This design was run with a modified .lib file in place of the original IHP SG13G2 PDK's. Gate delays, capacitances and power were changed (see the excerpt below), so these are not the results of the original IHP SG13G2. The PDK's .lef, .gds and wire RC files are unchanged.

`src/rtl/matmul_pkg.sv`:
```
// Shared definitions for the matrix-multiply sequencer.
// Holds the sequencer state encoding, the default geometry and widths, and the
// adder-tree depth derived from the PE array size.
package matmul_pkg;

    typedef enum logic [1:0] {
        StIdle,
        StRun,
        StDrain,
        StFin
    } seq_state_e;

    localparam int unsigned DefRows         = 64;
    localparam int unsigned DefCols         = 64;
    localparam int unsigned DefInAddrWidth  = 6;
    localparam int unsigned DefOutAddrWidth = 12;
    localparam int unsigned DefRdLat        = 1;

    // One adder-tree layer per halving of the PE array.
    localparam int unsigned ArraySize = 128;
    localparam int unsigned TreeLat   = $clog2(ArraySize);

endpackage

```
`src/rtl/matmul_valid_pipe.sv`:
```
// Shadow pipeline that follows each issued read through memory and adder-tree
// latency. Shifts every cycle; a stage's tag only advances alongside a valid
// entry, so the output tag holds the last written address during bubbles.
// Ports:
//   clk_i        clock
//   rst_i        synchronous active-high reset, clears valids and tags
//   valid_i      entry pushed this cycle is a real issue
//   tag_i        output-memory address of the pushed entry
//   valid_o      last-stage valid
//   tag_o        last-stage tag (holds while not valid)
//   any_valid_o  some stage holds a valid entry
module matmul_valid_pipe #(
    parameter int unsigned DEPTH = 8,  // must be >= 2
    parameter int unsigned TAG_W = 12
) (
    input  logic             clk_i,
    input  logic             rst_i,
    input  logic             valid_i,
    input  logic [TAG_W-1:0] tag_i,
    output logic             valid_o,
    output logic [TAG_W-1:0] tag_o,
    output logic             any_valid_o
);

    logic [DEPTH-1:0] valid_q;
    logic [TAG_W-1:0] tag_q [DEPTH];

    always_ff @(posedge clk_i) begin
        if (rst_i) begin
            valid_q <= '0;
            for (int i = 0; i < DEPTH; i++) begin
                tag_q[i] <= '0;
            end
        end else begin
            valid_q  <= {valid_q[DEPTH-2:0], valid_i};
            tag_q[0] <= valid_i ? tag_i : tag_q[0];
            for (int i = 1; i < DEPTH; i++) begin
                tag_q[i] <= valid_q[i-1] ? tag_q[i-1] : tag_q[i];
            end
        end
    end

    assign valid_o     = valid_q[DEPTH-1];
    assign tag_o       = tag_q[DEPTH-1];
    assign any_valid_o = |valid_q;

endmodule

```
`src/rtl/matmul_sequencer.sv`:
```
// Controller for one full matrix-multiply pass over the PE array / adder tree.
// Issues one (row, col) read pair per cycle to memories A and B, tracks the
// datapath latency with a shadow pipeline, and writes each dot product to the
// output memory at row*COLS+col.
// Optional: define MATMUL_SEQ_PERF_CNT_EN to add cycle_count_o / pause_count_o.
// Ports:
//   clk_i, rst_i        clock, synchronous active-high reset
//   start_i             pass request, only sampled in idle
//   pause_i             suppresses new issues while high (RUN only)
//   en_a_o/en_b_o       input-memory read enables
//   addr_a_o/addr_b_o   row / column index
//   en_out_o/we_out_o   output-memory enable / write strobe
//   addr_out_o          result address
//   busy_o, done_o      pass in progress / one-cycle completion pulse
//   cycle_count_o       (perf) busy cycles of the last pass
//   pause_count_o       (perf) paused RUN cycles of the last pass
module matmul_sequencer
    import matmul_pkg::*;
#(
    parameter int unsigned ROWS           = DefRows,
    parameter int unsigned COLS           = DefCols,
    parameter int unsigned IN_ADDR_WIDTH  = DefInAddrWidth,
    parameter int unsigned OUT_ADDR_WIDTH = DefOutAddrWidth,
    parameter int unsigned RD_LAT         = DefRdLat,
    parameter int unsigned TREE_LAT       = TreeLat
) (
    input  logic                      clk_i,
    input  logic                      rst_i,
    input  logic                      start_i,
    input  logic                      pause_i,
    output logic                      en_a_o,
    output logic                      en_b_o,
    output logic [IN_ADDR_WIDTH-1:0]  addr_a_o,
    output logic [IN_ADDR_WIDTH-1:0]  addr_b_o,
    output logic                      en_out_o,
    output logic                      we_out_o,
    output logic [OUT_ADDR_WIDTH-1:0] addr_out_o,
    output logic                      busy_o,
    output logic                      done_o
`ifdef MATMUL_SEQ_PERF_CNT_EN
    ,
    output logic [31:0]               cycle_count_o,
    output logic [31:0]               pause_count_o
`endif
);

    localparam int unsigned PipeDepth = RD_LAT + TREE_LAT;
    localparam logic [IN_ADDR_WIDTH-1:0] RowLast = IN_ADDR_WIDTH'(ROWS - 1);
    localparam logic [IN_ADDR_WIDTH-1:0] ColLast = IN_ADDR_WIDTH'(COLS - 1);

    seq_state_e state_q, state_d;
    logic [IN_ADDR_WIDTH-1:0]  row_q, row_d;
    logic [IN_ADDR_WIDTH-1:0]  col_q, col_d;
    logic [OUT_ADDR_WIDTH-1:0] tag_q, tag_d;
    logic                      issue;
    logic                      any_valid;
    logic                      busy;

    always_ff @(posedge clk_i) begin
        if (rst_i) begin
            state_q <= StIdle;
            row_q   <= '0;
            col_q   <= '0;
            tag_q   <= '0;
        end else begin
            state_q <= state_d;
            row_q   <= row_d;
            col_q   <= col_d;
            tag_q   <= tag_d;
        end
    end

    always_comb begin
        state_d = state_q;
        row_d   = row_q;
        col_d   = col_q;
        tag_d   = tag_q;
        issue   = 1'b0;
        unique case (state_q)
            StIdle: begin
                if (start_i) begin
                    state_d = StRun;
                    row_d   = '0;
                    col_d   = '0;
                    tag_d   = '0;
                end
            end
            StRun: begin
                if (!pause_i) begin
                    issue = 1'b1;
                    // Running tag replaces row*COLS+col, avoiding a multiplier.
                    tag_d = tag_q + 1'b1;
                    if (col_q == ColLast) begin
                        col_d = '0;
                        if (row_q == RowLast) begin
                            row_d   = '0;
                            state_d = StDrain;
                        end else begin
                            row_d = row_q + 1'b1;
                        end
                    end else begin
                        col_d = col_q + 1'b1;
                    end
                end
            end
            StDrain: begin
                if (!any_valid) begin
                    state_d = StFin;
                end
            end
            StFin: begin
                state_d = StIdle;
            end
            default: begin
                state_d = StIdle;
            end
        endcase
    end

    matmul_valid_pipe #(
        .DEPTH (PipeDepth),
        .TAG_W (OUT_ADDR_WIDTH)
    ) u_valid_pipe (
        .clk_i       (clk_i),
        .rst_i       (rst_i),
        .valid_i     (issue),
        .tag_i       (tag_q),
        .valid_o     (we_out_o),
        .tag_o       (addr_out_o),
        .any_valid_o (any_valid)
    );

    assign busy     = (state_q == StRun) || (state_q == StDrain);
    assign en_a_o   = issue;
    assign en_b_o   = issue;
    assign addr_a_o = row_q;
    assign addr_b_o = col_q;
    assign en_out_o = we_out_o;
    assign busy_o   = busy;
    assign done_o   = (state_q == StFin);

`ifdef MATMUL_SEQ_PERF_CNT_EN
    logic [31:0] cycle_count_q, cycle_count_d;
    logic [31:0] pause_count_q, pause_count_d;

    always_ff @(posedge clk_i) begin
        if (rst_i) begin
            cycle_count_q <= '0;
            pause_count_q <= '0;
        end else begin
            cycle_count_q <= cycle_count_d;
            pause_count_q <= pause_count_d;
        end
    end

    always_comb begin
        cycle_count_d = cycle_count_q;
        pause_count_d = pause_count_q;
        if (state_q == StIdle && start_i) begin
            cycle_count_d = '0;
            pause_count_d = '0;
        end else begin
            if (busy) begin
                cycle_count_d = cycle_count_q + 32'd1;
            end
            if (state_q == StRun && pause_i) begin
                pause_count_d = pause_count_q + 32'd1;
            end
        end
    end

    assign cycle_count_o = cycle_count_q;
    assign pause_count_o = pause_count_q;
`endif

endmodule
```
`config.mk`:
```
export PLATFORM = ihp-sg13g2
export DESIGN_NAME = matmul_sequencer
export DESIGN_NICKNAME = d
export VERILOG_FILES = /design/src/rtl/matmul_pkg.sv /design/src/rtl/matmul_valid_pipe.sv /design/src/rtl/matmul_sequencer.sv
export SDC_FILE = /design/constraint.sdc
export NUM_CORES = 1
export LEC_CHECK = 0
export ABC_CLOCK_PERIOD_IN_PS = 2080
export BUFFER_PORTS_ARGS = -buffer_cell sg13g2_buf_2
export CELL_PAD_IN_SITES_DETAIL_PLACEMENT = 1
export CELL_PAD_IN_SITES_GLOBAL_PLACEMENT = 1
export CORE_UTILIZATION = 40
export CTS_BUF_LIST = sg13g2_buf_8
export DETAILED_ROUTE_END_ITERATION = 8
export LIB_FILES = /design/modified/sg13g2_stdcell_typ_1p20V_25C.lib
export PLACE_DENSITY_LB_ADDON = 0.1
export SYNTH_ARGS = -nofsm -noshare
export SYNTH_HDL_FRONTEND = slang
export SYNTH_SLANG_ARGS = --single-unit
```
`constraint.sdc`:
```
create_clock -name clk_i -period 2.08 [get_ports clk_i]
set_input_delay 0.104 -clock clk_i [delete_from_list [all_inputs] [get_ports clk_i]]
set_output_delay 0.104 -clock clk_i [all_outputs]
set_load 0.01 [all_outputs]
```
`ihp-sg13g2_excerpts/config.mk`:
```
# From ihp-sg13g2/config.mk (excerpt)
# A value set with ?= is a default, which the design's own settings replace.
export DONT_USE_CELLS += \
sg13g2_lgcp_1 \
sg13g2_sighold \
sg13g2_slgcp_1 \
sg13g2_dfrbp_2
export IO_PLACER_V ?= Metal2
export IO_PLACER_H ?= Metal3
export MIN_ROUTING_LAYER    ?= Metal2
export MAX_ROUTING_LAYER    ?= Metal5
```
`ihp-sg13g2_excerpts/tech.lef`:
```
# From ihp-sg13g2/lef/sg13g2_tech.lef (excerpt)
LAYER Metal1
  TYPE ROUTING ;
  DIRECTION HORIZONTAL ;
  PITCH 0.42 ;
  WIDTH 0.16 ;
END Metal1
LAYER Metal2
  TYPE ROUTING ;
  DIRECTION VERTICAL ;
  PITCH 0.48 ;
  WIDTH 0.20 ;
END Metal2
LAYER Metal3
  TYPE ROUTING ;
  DIRECTION HORIZONTAL ;
  PITCH 0.42 ;
  WIDTH 0.20 ;
END Metal3
LAYER Metal4
  TYPE ROUTING ;
  DIRECTION VERTICAL ;
  PITCH 0.48 ;
  WIDTH 0.20 ;
END Metal4
LAYER Metal5
  TYPE ROUTING ;
  DIRECTION HORIZONTAL ;
  PITCH 0.42 ;
  WIDTH 0.20 ;
END Metal5
# From ihp-sg13g2/lef/sg13g2_stdcell.lef (excerpt)
SITE CoreSite
  CLASS CORE ;
  SIZE 0.48 BY 3.78 ;
END CoreSite
```
`ihp-sg13g2_excerpts/setRC.tcl`:
```
# From ihp-sg13g2/setRC.tcl (excerpt)
# Resistance in kohm and capacitance in pF, per um of wire. Final timing uses extracted values instead.
set_layer_rc -layer Metal2 -resistance 2.53519E-03 -capacitance 1.69121E-04
set_layer_rc -layer Metal3 -resistance 1.54329E-03 -capacitance 1.82832E-04
set_layer_rc -layer Metal4 -resistance 6.31424E-04 -capacitance 1.66454E-04
set_layer_rc -layer Metal5 -resistance 6.84051E-04 -capacitance 8.57431E-05
set_wire_rc -signal -resistance 2.07259E-03 -capacitance 1.73072E-04
set_wire_rc -clock -resistance 2.48603E-03 -capacitance 1.44812E-04
```
`ihp-sg13g2_excerpts/modified/cells.lib`:
```
/* modified .lib: these are not the original PDK's values */
/* An excerpt, not the whole library; the values are the modified ones that the flow read. It holds,
   for a selection of cell families, the type with the most total area after synthesis of the first
   run. Some cells of the worst setup path after synthesis of the first run are included. Some of
   that path's arcs have their delay table, with only the index points near the path's slews and
   loads. Further tables are examples, with their first few index points only. Other cells,
   attributes and tables are omitted. */
/* /design/modified/sg13g2_stdcell_typ_1p20V_25C.lib (modified) */
library (sg13g2_stdcell_typ_1p20V_25C) {
  delay_model : table_lookup;
  capacitive_load_unit (1,pf);
  leakage_power_unit : "1pW";
  time_unit : "1ns";
  voltage_unit : "1V";
  input_threshold_pct_fall : 50;
  input_threshold_pct_rise : 50;
  nom_voltage : 1.2;
  output_threshold_pct_fall : 50;
  output_threshold_pct_rise : 50;
  slew_lower_threshold_pct_fall : 20;
  slew_lower_threshold_pct_rise : 20;
  slew_upper_threshold_pct_fall : 80;
  slew_upper_threshold_pct_rise : 80;
  power_lut_template (POWER_7x7ds1) {
    variable_1 : input_transition_time;
    variable_2 : total_output_net_capacitance;
  }
  lu_table_template (TIMING_DELAY_7x7ds1) {
    variable_1 : input_net_transition;
    variable_2 : total_output_net_capacitance;
  }
  power_lut_template (passive_POWER_7x1ds1) {
    variable_1 : input_transition_time;
  }
  cell (sg13g2_a21oi_1) {
    area : 9.072;
    cell_leakage_power : 188.887;
    pin (Y) {
      direction : "output";
      function : "!((A1*A2)+B1)";
      internal_power () {
        related_pin : "B1";
        rise_power (POWER_7x7ds1) {
          index_1 ("0.0186, 0.0966");
          index_2 ("0.001, 0.0234");
          values ( \
            "0.00291031, 0.00349098", \
            "0.00283317, 0.00316801" \
          );
        }
      }
    }
    pin (A1) {
      direction : "input";
      capacitance : 0.00220016;
    }
    pin (A2) {
      direction : "input";
      capacitance : 0.00222613;
    }
    pin (B1) {
      direction : "input";
      capacitance : 0.00210115;
    }
  }
  cell (sg13g2_a21oi_2) {
    area : 14.5152;
    pin (Y) {
      direction : "output";
      function : "!((A1*A2)+B1)";
      timing () {
        related_pin : "A2";
        timing_sense : negative_unate;
        timing_type : combinational;
        cell_rise (TIMING_DELAY_7x7ds1) {
          index_1 ("0.0186, 0.0966");
          index_2 ("0.001, 0.0468, 0.078");
          values ( \
            "0.0484456, 0.176437, 0.26225", \
            "0.0746212, 0.207913, 0.293847" \
          );
        }
      }
    }
    pin (A1) {
      direction : "input";
      capacitance : 0.00424352;
    }
    pin (A2) {
      direction : "input";
      capacitance : 0.0044386;
    }
    pin (B1) {
      direction : "input";
      capacitance : 0.00411728;
    }
  }
  cell (sg13g2_and4_1) {
    area : 14.5152;
    cell_leakage_power : 253.688;
    pin (X) {
      direction : "output";
      function : "(A*B*C*D)";
      timing () {
        related_pin : "A";
        timing_sense : positive_unate;
        timing_type : combinational;
        cell_rise (TIMING_DELAY_7x7ds1) {
          index_1 ("0.0186, 0.0966");
          index_2 ("0.001, 0.0234, 0.039");
          values ( \
            "0.113783, 0.19665, 0.242218", \
            "0.14386, 0.227413, 0.2729" \
          );
        }
      }
    }
    pin (A) {
      direction : "input";
      capacitance : 0.00225128;
    }
    pin (B) {
      direction : "input";
      capacitance : 0.002371;
    }
    pin (C) {
      direction : "input";
      capacitance : 0.00236663;
    }
    pin (D) {
      direction : "input";
      capacitance : 0.00237419;
    }
  }
  cell (sg13g2_buf_1) {
    area : 7.2576;
    cell_leakage_power : 218.428;
    pin (X) {
      direction : "output";
      function : "A";
    }
    pin (A) {
      direction : "input";
      capacitance : 0.00237656;
    }
  }
  cell (sg13g2_buf_4) {
    area : 14.5152;
    pin (X) {
      direction : "output";
      function : "A";
      timing () {
        related_pin : "A";
        timing_sense : positive_unate;
        timing_type : combinational;
        cell_fall (TIMING_DELAY_7x7ds1) {
          index_1 ("0.0186, 0.0966");
          index_2 ("0.001, 0.0936");
          values ( \
            "0.0618202, 0.12538", \
            "0.0988466, 0.163404" \
          );
        }
      }
    }
    pin (A) {
      direction : "input";
      capacitance : 0.00388726;
    }
  }
  cell (sg13g2_dfrbpq_1) {
    area : 48.9888;
    cell_leakage_power : 602.409;
    pin (Q) {
      direction : "output";
      function : "IQ";
      timing () {
        related_pin : "CLK";
        timing_sense : non_unate;
        timing_type : rising_edge;
        cell_rise (TIMING_DELAY_7x7ds1) {
          index_1 ("0.0186, 0.0966");
          index_2 ("0.001, 0.0234");
          values ( \
            "0.135991, 0.192754", \
            "0.168678, 0.225941" \
          );
        }
      }
    }
    pin (CLK) {
      direction : "input";
      capacitance : 0.00254811;
      internal_power () {
        rise_power (passive_POWER_7x1ds1) {
          index_1 ("0.0186, 0.0966, 0.174");
          values ( \
            "0.0109363, 0.0105539, 0.01058" \
          );
        }
      }
    }
    pin (D) {
      direction : "input";
      capacitance : 0.00130605;
    }
    pin (RESET_B) {
      direction : "input";
      capacitance : 0.00467973;
    }
    ff (IQ,IQN) {
      clear : "RESET_B'";
      clocked_on : "CLK";
      next_state : "D";
    }
  }
  cell (sg13g2_inv_1) {
    area : 5.4432;
    cell_leakage_power : 124.116;
    pin (Y) {
      direction : "output";
      function : "!(A)";
      timing () {
        related_pin : "A";
        timing_sense : negative_unate;
        timing_type : combinational;
        cell_rise (TIMING_DELAY_7x7ds1) {
          index_1 ("0.0186, 0.0966");
          index_2 ("0.001, 0.0234");
          values ( \
            "0.0170687, 0.0704644", \
            "0.0330617, 0.105725" \
          );
        }
      }
    }
    pin (A) {
      direction : "input";
      capacitance : 0.0030395;
    }
  }
  cell (sg13g2_mux2_1) {
    area : 18.144;
    cell_leakage_power : 367.045;
    pin (X) {
      direction : "output";
      function : "(!S*A0)+(S*A1)";
      timing () {
        related_pin : "A0";
        timing_sense : positive_unate;
        timing_type : combinational;
        cell_rise (TIMING_DELAY_7x7ds1) {
          index_1 ("0.0186, 0.0966, 0.174");
          index_2 ("0.001, 0.0234");
          values ( \
            "0.0855388, 0.162", \
            "0.12399, 0.200812", \
            "0.150155, 0.227944" \
          );
        }
      }
    }
    pin (A0) {
      direction : "input";
      capacitance : 0.00239127;
    }
    pin (A1) {
      direction : "input";
      capacitance : 0.00248076;
    }
    pin (S) {
      direction : "input";
      capacitance : 0.00434327;
    }
  }
  cell (sg13g2_nand2_1) {
    area : 7.2576;
    cell_leakage_power : 134.868;
    pin (Y) {
      direction : "output";
      function : "!(A*B)";
      internal_power () {
        related_pin : "B";
        rise_power (POWER_7x7ds1) {
          index_1 ("0.0186, 0.0966");
          index_2 ("0.001, 0.0234");
          values ( \
            "0.00270459, 0.00290915", \
            "0.00249308, 0.00272041" \
          );
        }
      }
    }
    pin (A) {
      direction : "input";
      capacitance : 0.00317452;
    }
    pin (B) {
      direction : "input";
      capacitance : 0.00327593;
    }
  }
  cell (sg13g2_nand4_1) {
    area : 10.8864;
    pin (Y) {
      direction : "output";
      function : "!(A*B*C*D)";
      timing () {
        related_pin : "C";
        timing_sense : negative_unate;
        timing_type : combinational;
        cell_fall (TIMING_DELAY_7x7ds1) {
          index_1 ("0.0186, 0.0966");
          index_2 ("0.001, 0.0234, 0.039");
          values ( \
            "0.068895, 0.223689, 0.33027", \
            "0.0912108, 0.249779, 0.356723" \
          );
        }
      }
    }
    pin (A) {
      direction : "input";
      capacitance : 0.00315813;
    }
    pin (B) {
      direction : "input";
      capacitance : 0.00331137;
    }
    pin (C) {
      direction : "input";
      capacitance : 0.00333198;
    }
    pin (D) {
      direction : "input";
      capacitance : 0.00329927;
    }
  }
  cell (sg13g2_nor2b_1) {
    area : 9.072;
    cell_leakage_power : 152.402;
    pin (Y) {
      direction : "output";
      function : "!(A+!B_N)";
    }
    pin (A) {
      direction : "input";
      capacitance : 0.00251419;
    }
    pin (B_N) {
      direction : "input";
      capacitance : 0.0019487;
    }
  }
  cell (sg13g2_nor3_2) {
    area : 16.3296;
    pin (Y) {
      direction : "output";
      function : "!(A+B+C)";
      timing () {
        related_pin : "B";
        timing_sense : negative_unate;
        timing_type : combinational;
        cell_rise (TIMING_DELAY_7x7ds1) {
          index_1 ("0.0186, 0.0966, 0.174, 0.3294");
          index_2 ("0.001, 0.0468");
          values ( \
            "0.0556399, 0.23168", \
            "0.0767495, 0.2567", \
            "0.0892723, 0.27922", \
            "0.104763, 0.322221" \
          );
        }
      }
    }
    pin (A) {
      direction : "input";
      capacitance : 0.00495333;
    }
    pin (B) {
      direction : "input";
      capacitance : 0.00494655;
    }
    pin (C) {
      direction : "input";
      capacitance : 0.00479179;
    }
  }
  cell (sg13g2_o21ai_1) {
    area : 9.072;
    cell_leakage_power : 230.485;
    pin (Y) {
      direction : "output";
      function : "!((A1+A2)*B1)";
      timing () {
        related_pin : "A2";
        timing_sense : negative_unate;
        timing_type : combinational;
        cell_fall (TIMING_DELAY_7x7ds1) {
          index_1 ("0.0186, 0.0966");
          index_2 ("0.001, 0.0234, 0.039");
          values ( \
            "0.0279189, 0.0949078, 0.140481", \
            "0.0444216, 0.119806, 0.165967" \
          );
        }
      }
    }
    pin (A1) {
      direction : "input";
      capacitance : 0.00242752;
    }
    pin (A2) {
      direction : "input";
      capacitance : 0.00240523;
    }
    pin (B1) {
      direction : "input";
      capacitance : 0.00231093;
    }
  }
  cell (sg13g2_or3_1) {
    area : 12.7008;
    cell_leakage_power : 186.542;
    pin (X) {
      direction : "output";
      function : "(A+B+C)";
      timing () {
        related_pin : "B";
        timing_sense : positive_unate;
        timing_type : combinational;
        cell_fall (TIMING_DELAY_7x7ds1) {
          index_1 ("0.0186, 0.0966");
          index_2 ("0.001, 0.0234");
          values ( \
            "0.14348, 0.227465", \
            "0.175025, 0.25931" \
          );
        }
      }
    }
    pin (A) {
      direction : "input";
      capacitance : 0.00238669;
    }
    pin (B) {
      direction : "input";
      capacitance : 0.00232542;
    }
    pin (C) {
      direction : "input";
      capacitance : 0.00221083;
    }
  }
  cell (sg13g2_tiehi) {
    area : 7.2576;
    cell_leakage_power : 55.1628;
    pin (L_HI) {
      direction : "output";
      function : "1";
    }
  }
  cell (sg13g2_xor2_1) {
    area : 14.5152;
    cell_leakage_power : 181.121;
    pin (X) {
      direction : "output";
      function : "(A^B)";
      timing () {
        related_pin : "A";
        timing_sense : non_unate;
        timing_type : combinational;
        cell_rise (TIMING_DELAY_7x7ds1) {
          index_1 ("0.0186, 0.0966, 0.174");
          index_2 ("0.001, 0.0234, 0.039");
          values ( \
            "0.0546154, 0.17732, 0.261361", \
            "0.0812258, 0.208103, 0.292417", \
            "0.0975105, 0.234016, 0.319036" \
          );
        }
      }
    }
    pin (A) {
      direction : "input";
      capacitance : 0.00419405;
    }
    pin (B) {
      direction : "input";
      capacitance : 0.003749;
    }
  }
}
```
# results with the modified .lib
### Use of the excerpt's cells after synthesis of the first run

Cells by type
* dfrbpq_1: count 130, area 6368.5 µm²
* a21oi_1: count 112, area 1016.1 µm²
* nand2_1: count 130, area 943.5 µm²
* buf_1: count 48, area 348.4 µm²
* o21ai_1: count 17, area 154.2 µm²
* nand4_1: count 10, area 108.9 µm²
* nor2b_1: count 12, area 108.9 µm²
* xor2_1: count 7, area 101.6 µm²
* buf_4: count 5, area 72.6 µm²
* inv_1: count 10, area 54.4 µm²
* or3_1: count 3, area 38.1 µm²
* a21oi_2: count 2, area 29.0 µm²
* mux2_1: count 1, area 18.1 µm²
* nor3_2: count 1, area 16.3 µm²
* and4_1: count 1, area 14.5 µm²
* tiehi: count 1, area 7.3 µm²
* types not in the excerpt (17): count 125, area 1159.4 µm²
* total: count 615, area 10559.8 µm²

### Worst setup path after synthesis of the first run, arc by arc

OpenSTA, ideal clock, no wires.

* path type: register to register
* launch clock arrival: 0.0000 ns

Arcs
* dfrbpq_1: timing arc CLK->Q, edge in and out rise->rise, slew at the input 0.0000 ns, fanout 4, load 0.0198 pF, cell delay 0.1756 ns
* nand4_1: timing arc C->Y, edge in and out rise->fall, slew at the input 0.0776 ns, fanout 4, load 0.0128 pF, cell delay 0.1686 ns
* nor3_2: timing arc B->Y, edge in and out fall->rise, slew at the input 0.1552 ns, fanout 2, load 0.0051 pF, cell delay 0.1029 ns
* o21ai_1: timing arc A2->Y, edge in and out rise->fall, slew at the input 0.0714 ns, fanout 1, load 0.0037 pF, cell delay 0.0479 ns
* buf_4: timing arc A->X, edge in and out fall->fall, slew at the input 0.0347 ns, fanout 8, load 0.0204 pF, cell delay 0.0828 ns
* or3_1: timing arc B->X, edge in and out fall->fall, slew at the input 0.0307 ns, fanout 1, load 0.0044 pF, cell delay 0.1610 ns
* a21oi_2: timing arc A2->Y, edge in and out fall->rise, slew at the input 0.0432 ns, fanout 1, load 0.0013 pF, cell delay 0.0575 ns

* arrival: 0.7965 ns
* data required time: 1.9754 ns
* setup slack: 1.1790 ns

# results with the modified .lib
==> results of run 1 <==
metal layers:
layer	global-route usage, %	wire [µm]
Metal2	16.55	10470
Metal3	9.079	6800
Metal4	0	74
Metal5	0	0
cell type report:
type,instances,area (µm²),area share (%)
sequential,130,6369,49.58
multi-input combinational,415,3642,28.35
clock buffer,49,1156,8.997
tie,130,943.5,7.345
timing repair buffer,82,664.1,5.169
inverter,11,61.69,0.4802
clock inverter,2,10.89,0.08475
path summary, 6_finish.rpt:
check	from	depth (start not counted)	slack, ns	end
hold / removal	pause_i	3	0.03	u_valid_pipe.valid_q[0]
setup / recovery	rst_i	8	0.93	u_valid_pipe.tag_q[0][32]
hold reg to reg	u_valid_pipe.tag_q[0][83]	2	0.25	u_valid_pipe.tag_q[0][95]
setup reg to reg	state_q[0]	7	0.94	u_valid_pipe.tag_q[0][7]
power by group:
| part | total (mW) | switching [mW] | internal, mW |
|---|---|---|---|
| Combinational | 0.121 | 0.0798 | 0.0412 |
| Clock | 3.08 | 0.795 | 2.29 |
| Sequential | 3.37 | 0.00674 | 3.36 |
cells by family after synthesis:
group,share of synthesized area [%]
AOI/OAI and AO/OA,11.72
other,0.06873
xor gates and xnor gates,1.237
and+or+nand+nor,21.36
muxes,0.1718
DFF,60.31
buffers and inverters,5.137
flip-flops by register name, summed over array words and instances (netlist names):
| name | cells |
|---|---|
| u_valid_pipe.tag_q | 96 |
| tag_q | 12 |
| u_valid_pipe.valid_q | 8 |
| addr_a_o | 6 |
| addr_b_o | 6 |
| state_q | 2 |
through the flow:
stage	hold slack (ns)	setup slack [ns]	area, µm²	total power [mW]
after floorplan	0.2336	1.179	11500	3.488
after global placement	0.2404	0.9747	11660	3.510
after detailed placement	0.2474	0.9419	11660	3.511
after CTS	0.006108	0.8935	12850	6.620
after global routing	0.002516	0.8195	12850	6.775
final	0.02717	0.9277	12850	6.576
Yosys cell counts (7+ instances only):
library cell  instances  area share (%)
nor2_1               14            0.96
a21oi_1             112             9.6
buf_1                48             3.3
nand2_1             130             8.9
nand3_1               7            0.60
nor3_1                7            0.60
nand2b_1             76             6.5
nor2b_1              12             1.0
nand4_1              10             1.0
dfrbpq_1            130              60
xor2_1                7            0.96
inv_1                10            0.52
o21ai_1              17             1.5
worst reg2reg max path: stages, from the launching register on:
cell	delay [ns]
dfrbpq_1	0.20
nor2b_1	0.17
nand2_2	0.07
buf_1	0.14
buf_1	0.18
buf_1	0.16
nand2_1	0.06
a21oi_1	0.06
repair_timing:
item                                   4_1_cts  5_1_grt
endpoints found under the hold margin        4        0
hold buffers                                 1        0
setup endpoints to repair                    0        0
==> metrics.txt, run 1 <==
largest net degree at the start of global routing=17; die height=197.5 µm; drt wl/cell=21.18 µm; placed insts=767; Yosys cell types=33; Setup CP Type=in -> reg; Max clock buf depth=3; violated checks=fanout limit; Max transition margin=88.65%; CTS tree=built; die area=0.03900 mm²; num tapcells=0; status=complete, but fails checks; CP bufs+invs=7; clk sink count=130; Most used DFF post-synth=dfrbpq_1; Clk Latency, worst-skew pair=0.30 ns; power per cell area=511.9 mW/mm²; delay-heaviest family, CP=buffers and inverters; gr usage total=6.204%; yosys warns=1; vias in the first global route=4777; Max VDD drop=14.97 mV; Vias=4307; CP peak stage delay=0.34 ns; crit-path cells=dlygate4sd3_1, buf_2, buf_1, buf_1, buf_1, buf_1, buf_1, a21oi_1; Setup violations, final=0; worst hold path type=in -> reg; fin nets=823; Required @ worst endpoint=2.27 ns; Area Growth Syn to Fin=21.65%; Crit Path Max Fanout=8; gpl congestion=0.4731; total congestion overflow=0; final core occ=50.02%; unrepaired setup endpoints after global routing=false; # rows=42; Max Clk Rate=0.8678 GHz; antenna cells=0; Starting DRT DRC Count=191; Clock Skews=0.006848 ns; min Tclk post-route=1.152 ns; post-synthesis sequential area ratio=60.31%; crit share post-route=55.40%; fillers=1742; final hold violation count=0; global-route wire length before repair=28.82 mm; Core Footprint=0.02568 mm²; synthesized instance count=615; dpl hpwl=12.86 mm; CTS Buf Count=49; Root Buffer Master=buf_8; critical path data arrival time=1.34 ns; Worst Max-Slew Pin Slew=0.2847 ns; vias per cell=5.259; max-fanout violation count=1; FF+latch count, synth=130; post-synthesis cell area=0.01056 mm²; I/O pin cnt=34; DR pass1 iterations=4; Syn Area/Cell=17.17 µm²; crit start category=input port; final std cells w/o fill=819; pins over their slew limit=0; Clock transition at path regs=0.02 ns; highest-count cells in the layout ignoring fill and taps=nand2_1 (130), dfrbpq_1 (130), tiehi (130); Resized Gates After CTS=0; H-tree levels=5; drc violations=0; Initial Util=41.12%; Post-CTS Setup Bufs=0; share of layout cells above drive strength 1=10.74%; DIE WIDTH=197.5 µm; slowest CP cell=dlygate4sd3_1; Crit path top cell by count=buf_1; Max Cap Violations=0; # port buffers=33; initial antenna violation count=0; remaining antenna violation count after routing=0; Static Leak=828.8 nW; Setup TNS Final=0 ns; Worst Setup End Kind=flop; WL final=17.35 mm
Note: power is estimated with default switching activity, not from simulation.
==> inputs of run 2 (changes only) <==
- ABC_CLOCK_PERIOD_IN_PS: 2080 -> 1000
- clock period: 2.08 -> 1 ns (I/O delays scaled with it)
# results with the modified .lib
==> run 2 against run 1 <==
Largest cell class unchanged; global-route usage up 0.26 points; power grew 110%; largest power group unchanged; sequential share of layout area shrank 1.4 points; final area grew 3.0%; flip-flop and latch count stayed put; worst hold slack improved by 0.054 ns; combinational power increased to 2.6 times the previous value; die area unchanged; first-iteration DRC count up 13%; clock power up 110%; the flow still finishes with violations (fanout limit); critical endpoint is now addr_a_o[3].
==> metrics.txt, run 2 (synthesized netlist as in run 1, its figures left out) <==
registers with the most flip-flops=u_valid_pipe.tag_q: 96 flops, tag_q: 12 flops, u_valid_pipe.valid_q: 8 flops; routed wl Metal4=84 µm; CTS Buf Count=49; Max clock buf depth=3; CTS tree=built; vias per cell=5.232; Area Growth Syn to Fin=25.34%; Required @ worst endpoint=1.19 ns; Worst Setup End Kind=flop; fin nets=852; Metal2 Wirelength=11.03 mm; min Tclk post-route=0.9695 ns; worst hold path type=in -> reg; # port buffers=33; Clock power frac=46.9%; # rows=42; gpl congestion=0.4734; global-route wire length before repair=29.80 mm; Final Instance Area=0.01324 mm²; Max Clk Rate=1.031 GHz; Max VDD drop=14.42 mV; violated checks=fanout limit; DR WL Metal3=6.853 mm; die height=197.5 µm; power per cell area=1042 mW/mm²; Setup violations, final=0; area post-placement=0.01184 mm²; Largest Register=u_valid_pipe.tag_q; Clock Skews=0.006301 ns; clk sink count=130; Max transition margin=90.73%; Crit Path Max Fanout=6; remaining antenna violation count after routing=0; highest-count cells in the layout ignoring fill and taps=nand2_1 (130), tiehi (130), dfrbpq_1 (129); die area=0.03900 mm²; Logic pwr share=2.3%; crit start category=flop; gr usage total=6.469%; pins over their slew limit=0; total congestion overflow=0; Setup CP Type=reg -> reg; hold_ws=0.08114 ns; num tapcells=0; Root Buffer Master=buf_8; max-fanout violation count=1; antenna cells=0; crit share post-route=96.95%; Switching Fraction=13.81%; drt wl/cell=21.19 µm; initial antenna violation count=0; Starting DRT DRC Count=215; Sequential Power Share=50.8%; status=complete, but fails checks; largest net degree at the start of global routing=17; share of layout cells above drive strength 1=12.74%; DR pass1 iterations=4; drc violations=0; Max Cap Violations=0; Initial Util=41.12%; Core Footprint=0.02568 mm²; Static Leak=822.0 nW; Clock transition at path regs=0.02 ns; vias in the first global route=4836; critical path data arrival time=1.16 ns; Net Sw Power=1.905 mW; H-tree levels=5; DIE WIDTH=197.5 µm; Clk Latency, worst-skew pair=0.30 ns; I/O pin cnt=34; dpl hpwl=13.15 mm; WL final=17.97 mm; Worst Max-Slew Pin Slew=0.2325 ns; internal power=11.89 mW; number of flip-flops under the largest register name=96; final hold violation count=0; Vias=4437
run 2: changes by cell type in the layout (fill, tap and decap cells not counted), sizes merged:
cell,delta
buf,+27
dlygate4sd3,+2
run 2: final timing paths:
path / start / endpoint / slack, ns / cells after the start
min reg2reg: u_valid_pipe.tag_q[0][83] / u_valid_pipe.tag_q[0][95] / 0.25 / 2
max: addr_b_o[4] / addr_a_o[3] / 0.03 / 5
max reg2reg: addr_b_o[4] / addr_a_o[3] / 0.03 / 5
min: pause_i / addr_a_o[0] / 0.08 / 5
run 2: repair_timing:
item / in CTS / in global routing
resized for setup: 6 / 12
endpoints found under the setup margin: 4 / 20
setup buffers: 3 / 6
hold endpoints to repair: 2 / 0
pin swaps: 0 / 3
hold buffers: 3 / 0
run 2: stage by stage:
stage,worst slack (ns),power [mW],instances,utilization (%),TNS [ns]
final,0.03053,13.80,848,51.54,0
after global routing,-0.03663,14.19,848,51.54,-0.09083
after CTS,0.01872,13.85,843,51.02,0
after detailed placement,-0.01044,7.329,786,46.09,-0.01044
after global placement,0.05747,7.323,786,46.09,0
after floorplan,0.09895,7.255,744,-,0
run 2: layout make-up:
class                           count  area [µm²]
Clock buffer                       49        1156
Clock inverter                      2       10.89
Fill cell                        1720       12450
Inverter                           11       67.13
Multi-Input combinational cell    415        3681
Sequential cell                   130        6370
Tie cell                          130       943.5
Timing Repair Buffer              111        1007
run 2: power by group through the flow:
stage                     Clock (mW)  Combinational (mW)  Sequential (mW)
after floorplan                    0               0.199             7.06
after global placement             0               0.266             7.06
after detailed placement           0               0.271             7.06
after CTS                       6.55               0.290             7.00
after global routing            6.83               0.357             7.00
final                           6.47               0.317             7.01
run 2: per-layer routing:
metal   part of all wire [%]  up-vias  track usage [%]
Metal5                     0        -                0
Metal1                     -     2455                -
Metal2                    61     1954            17.65
Metal3                    38       28            9.158
Metal4                  0.47        0                0
run 2: worst max-delay path, cell delays in order, from the launching register on:
cell and delay, ns:
dfrbpq_1 0.18, nand4_1 0.19, nor3_2 0.12, o21ai_1 0.12
or3_1 0.20, a21oi_2 0.06
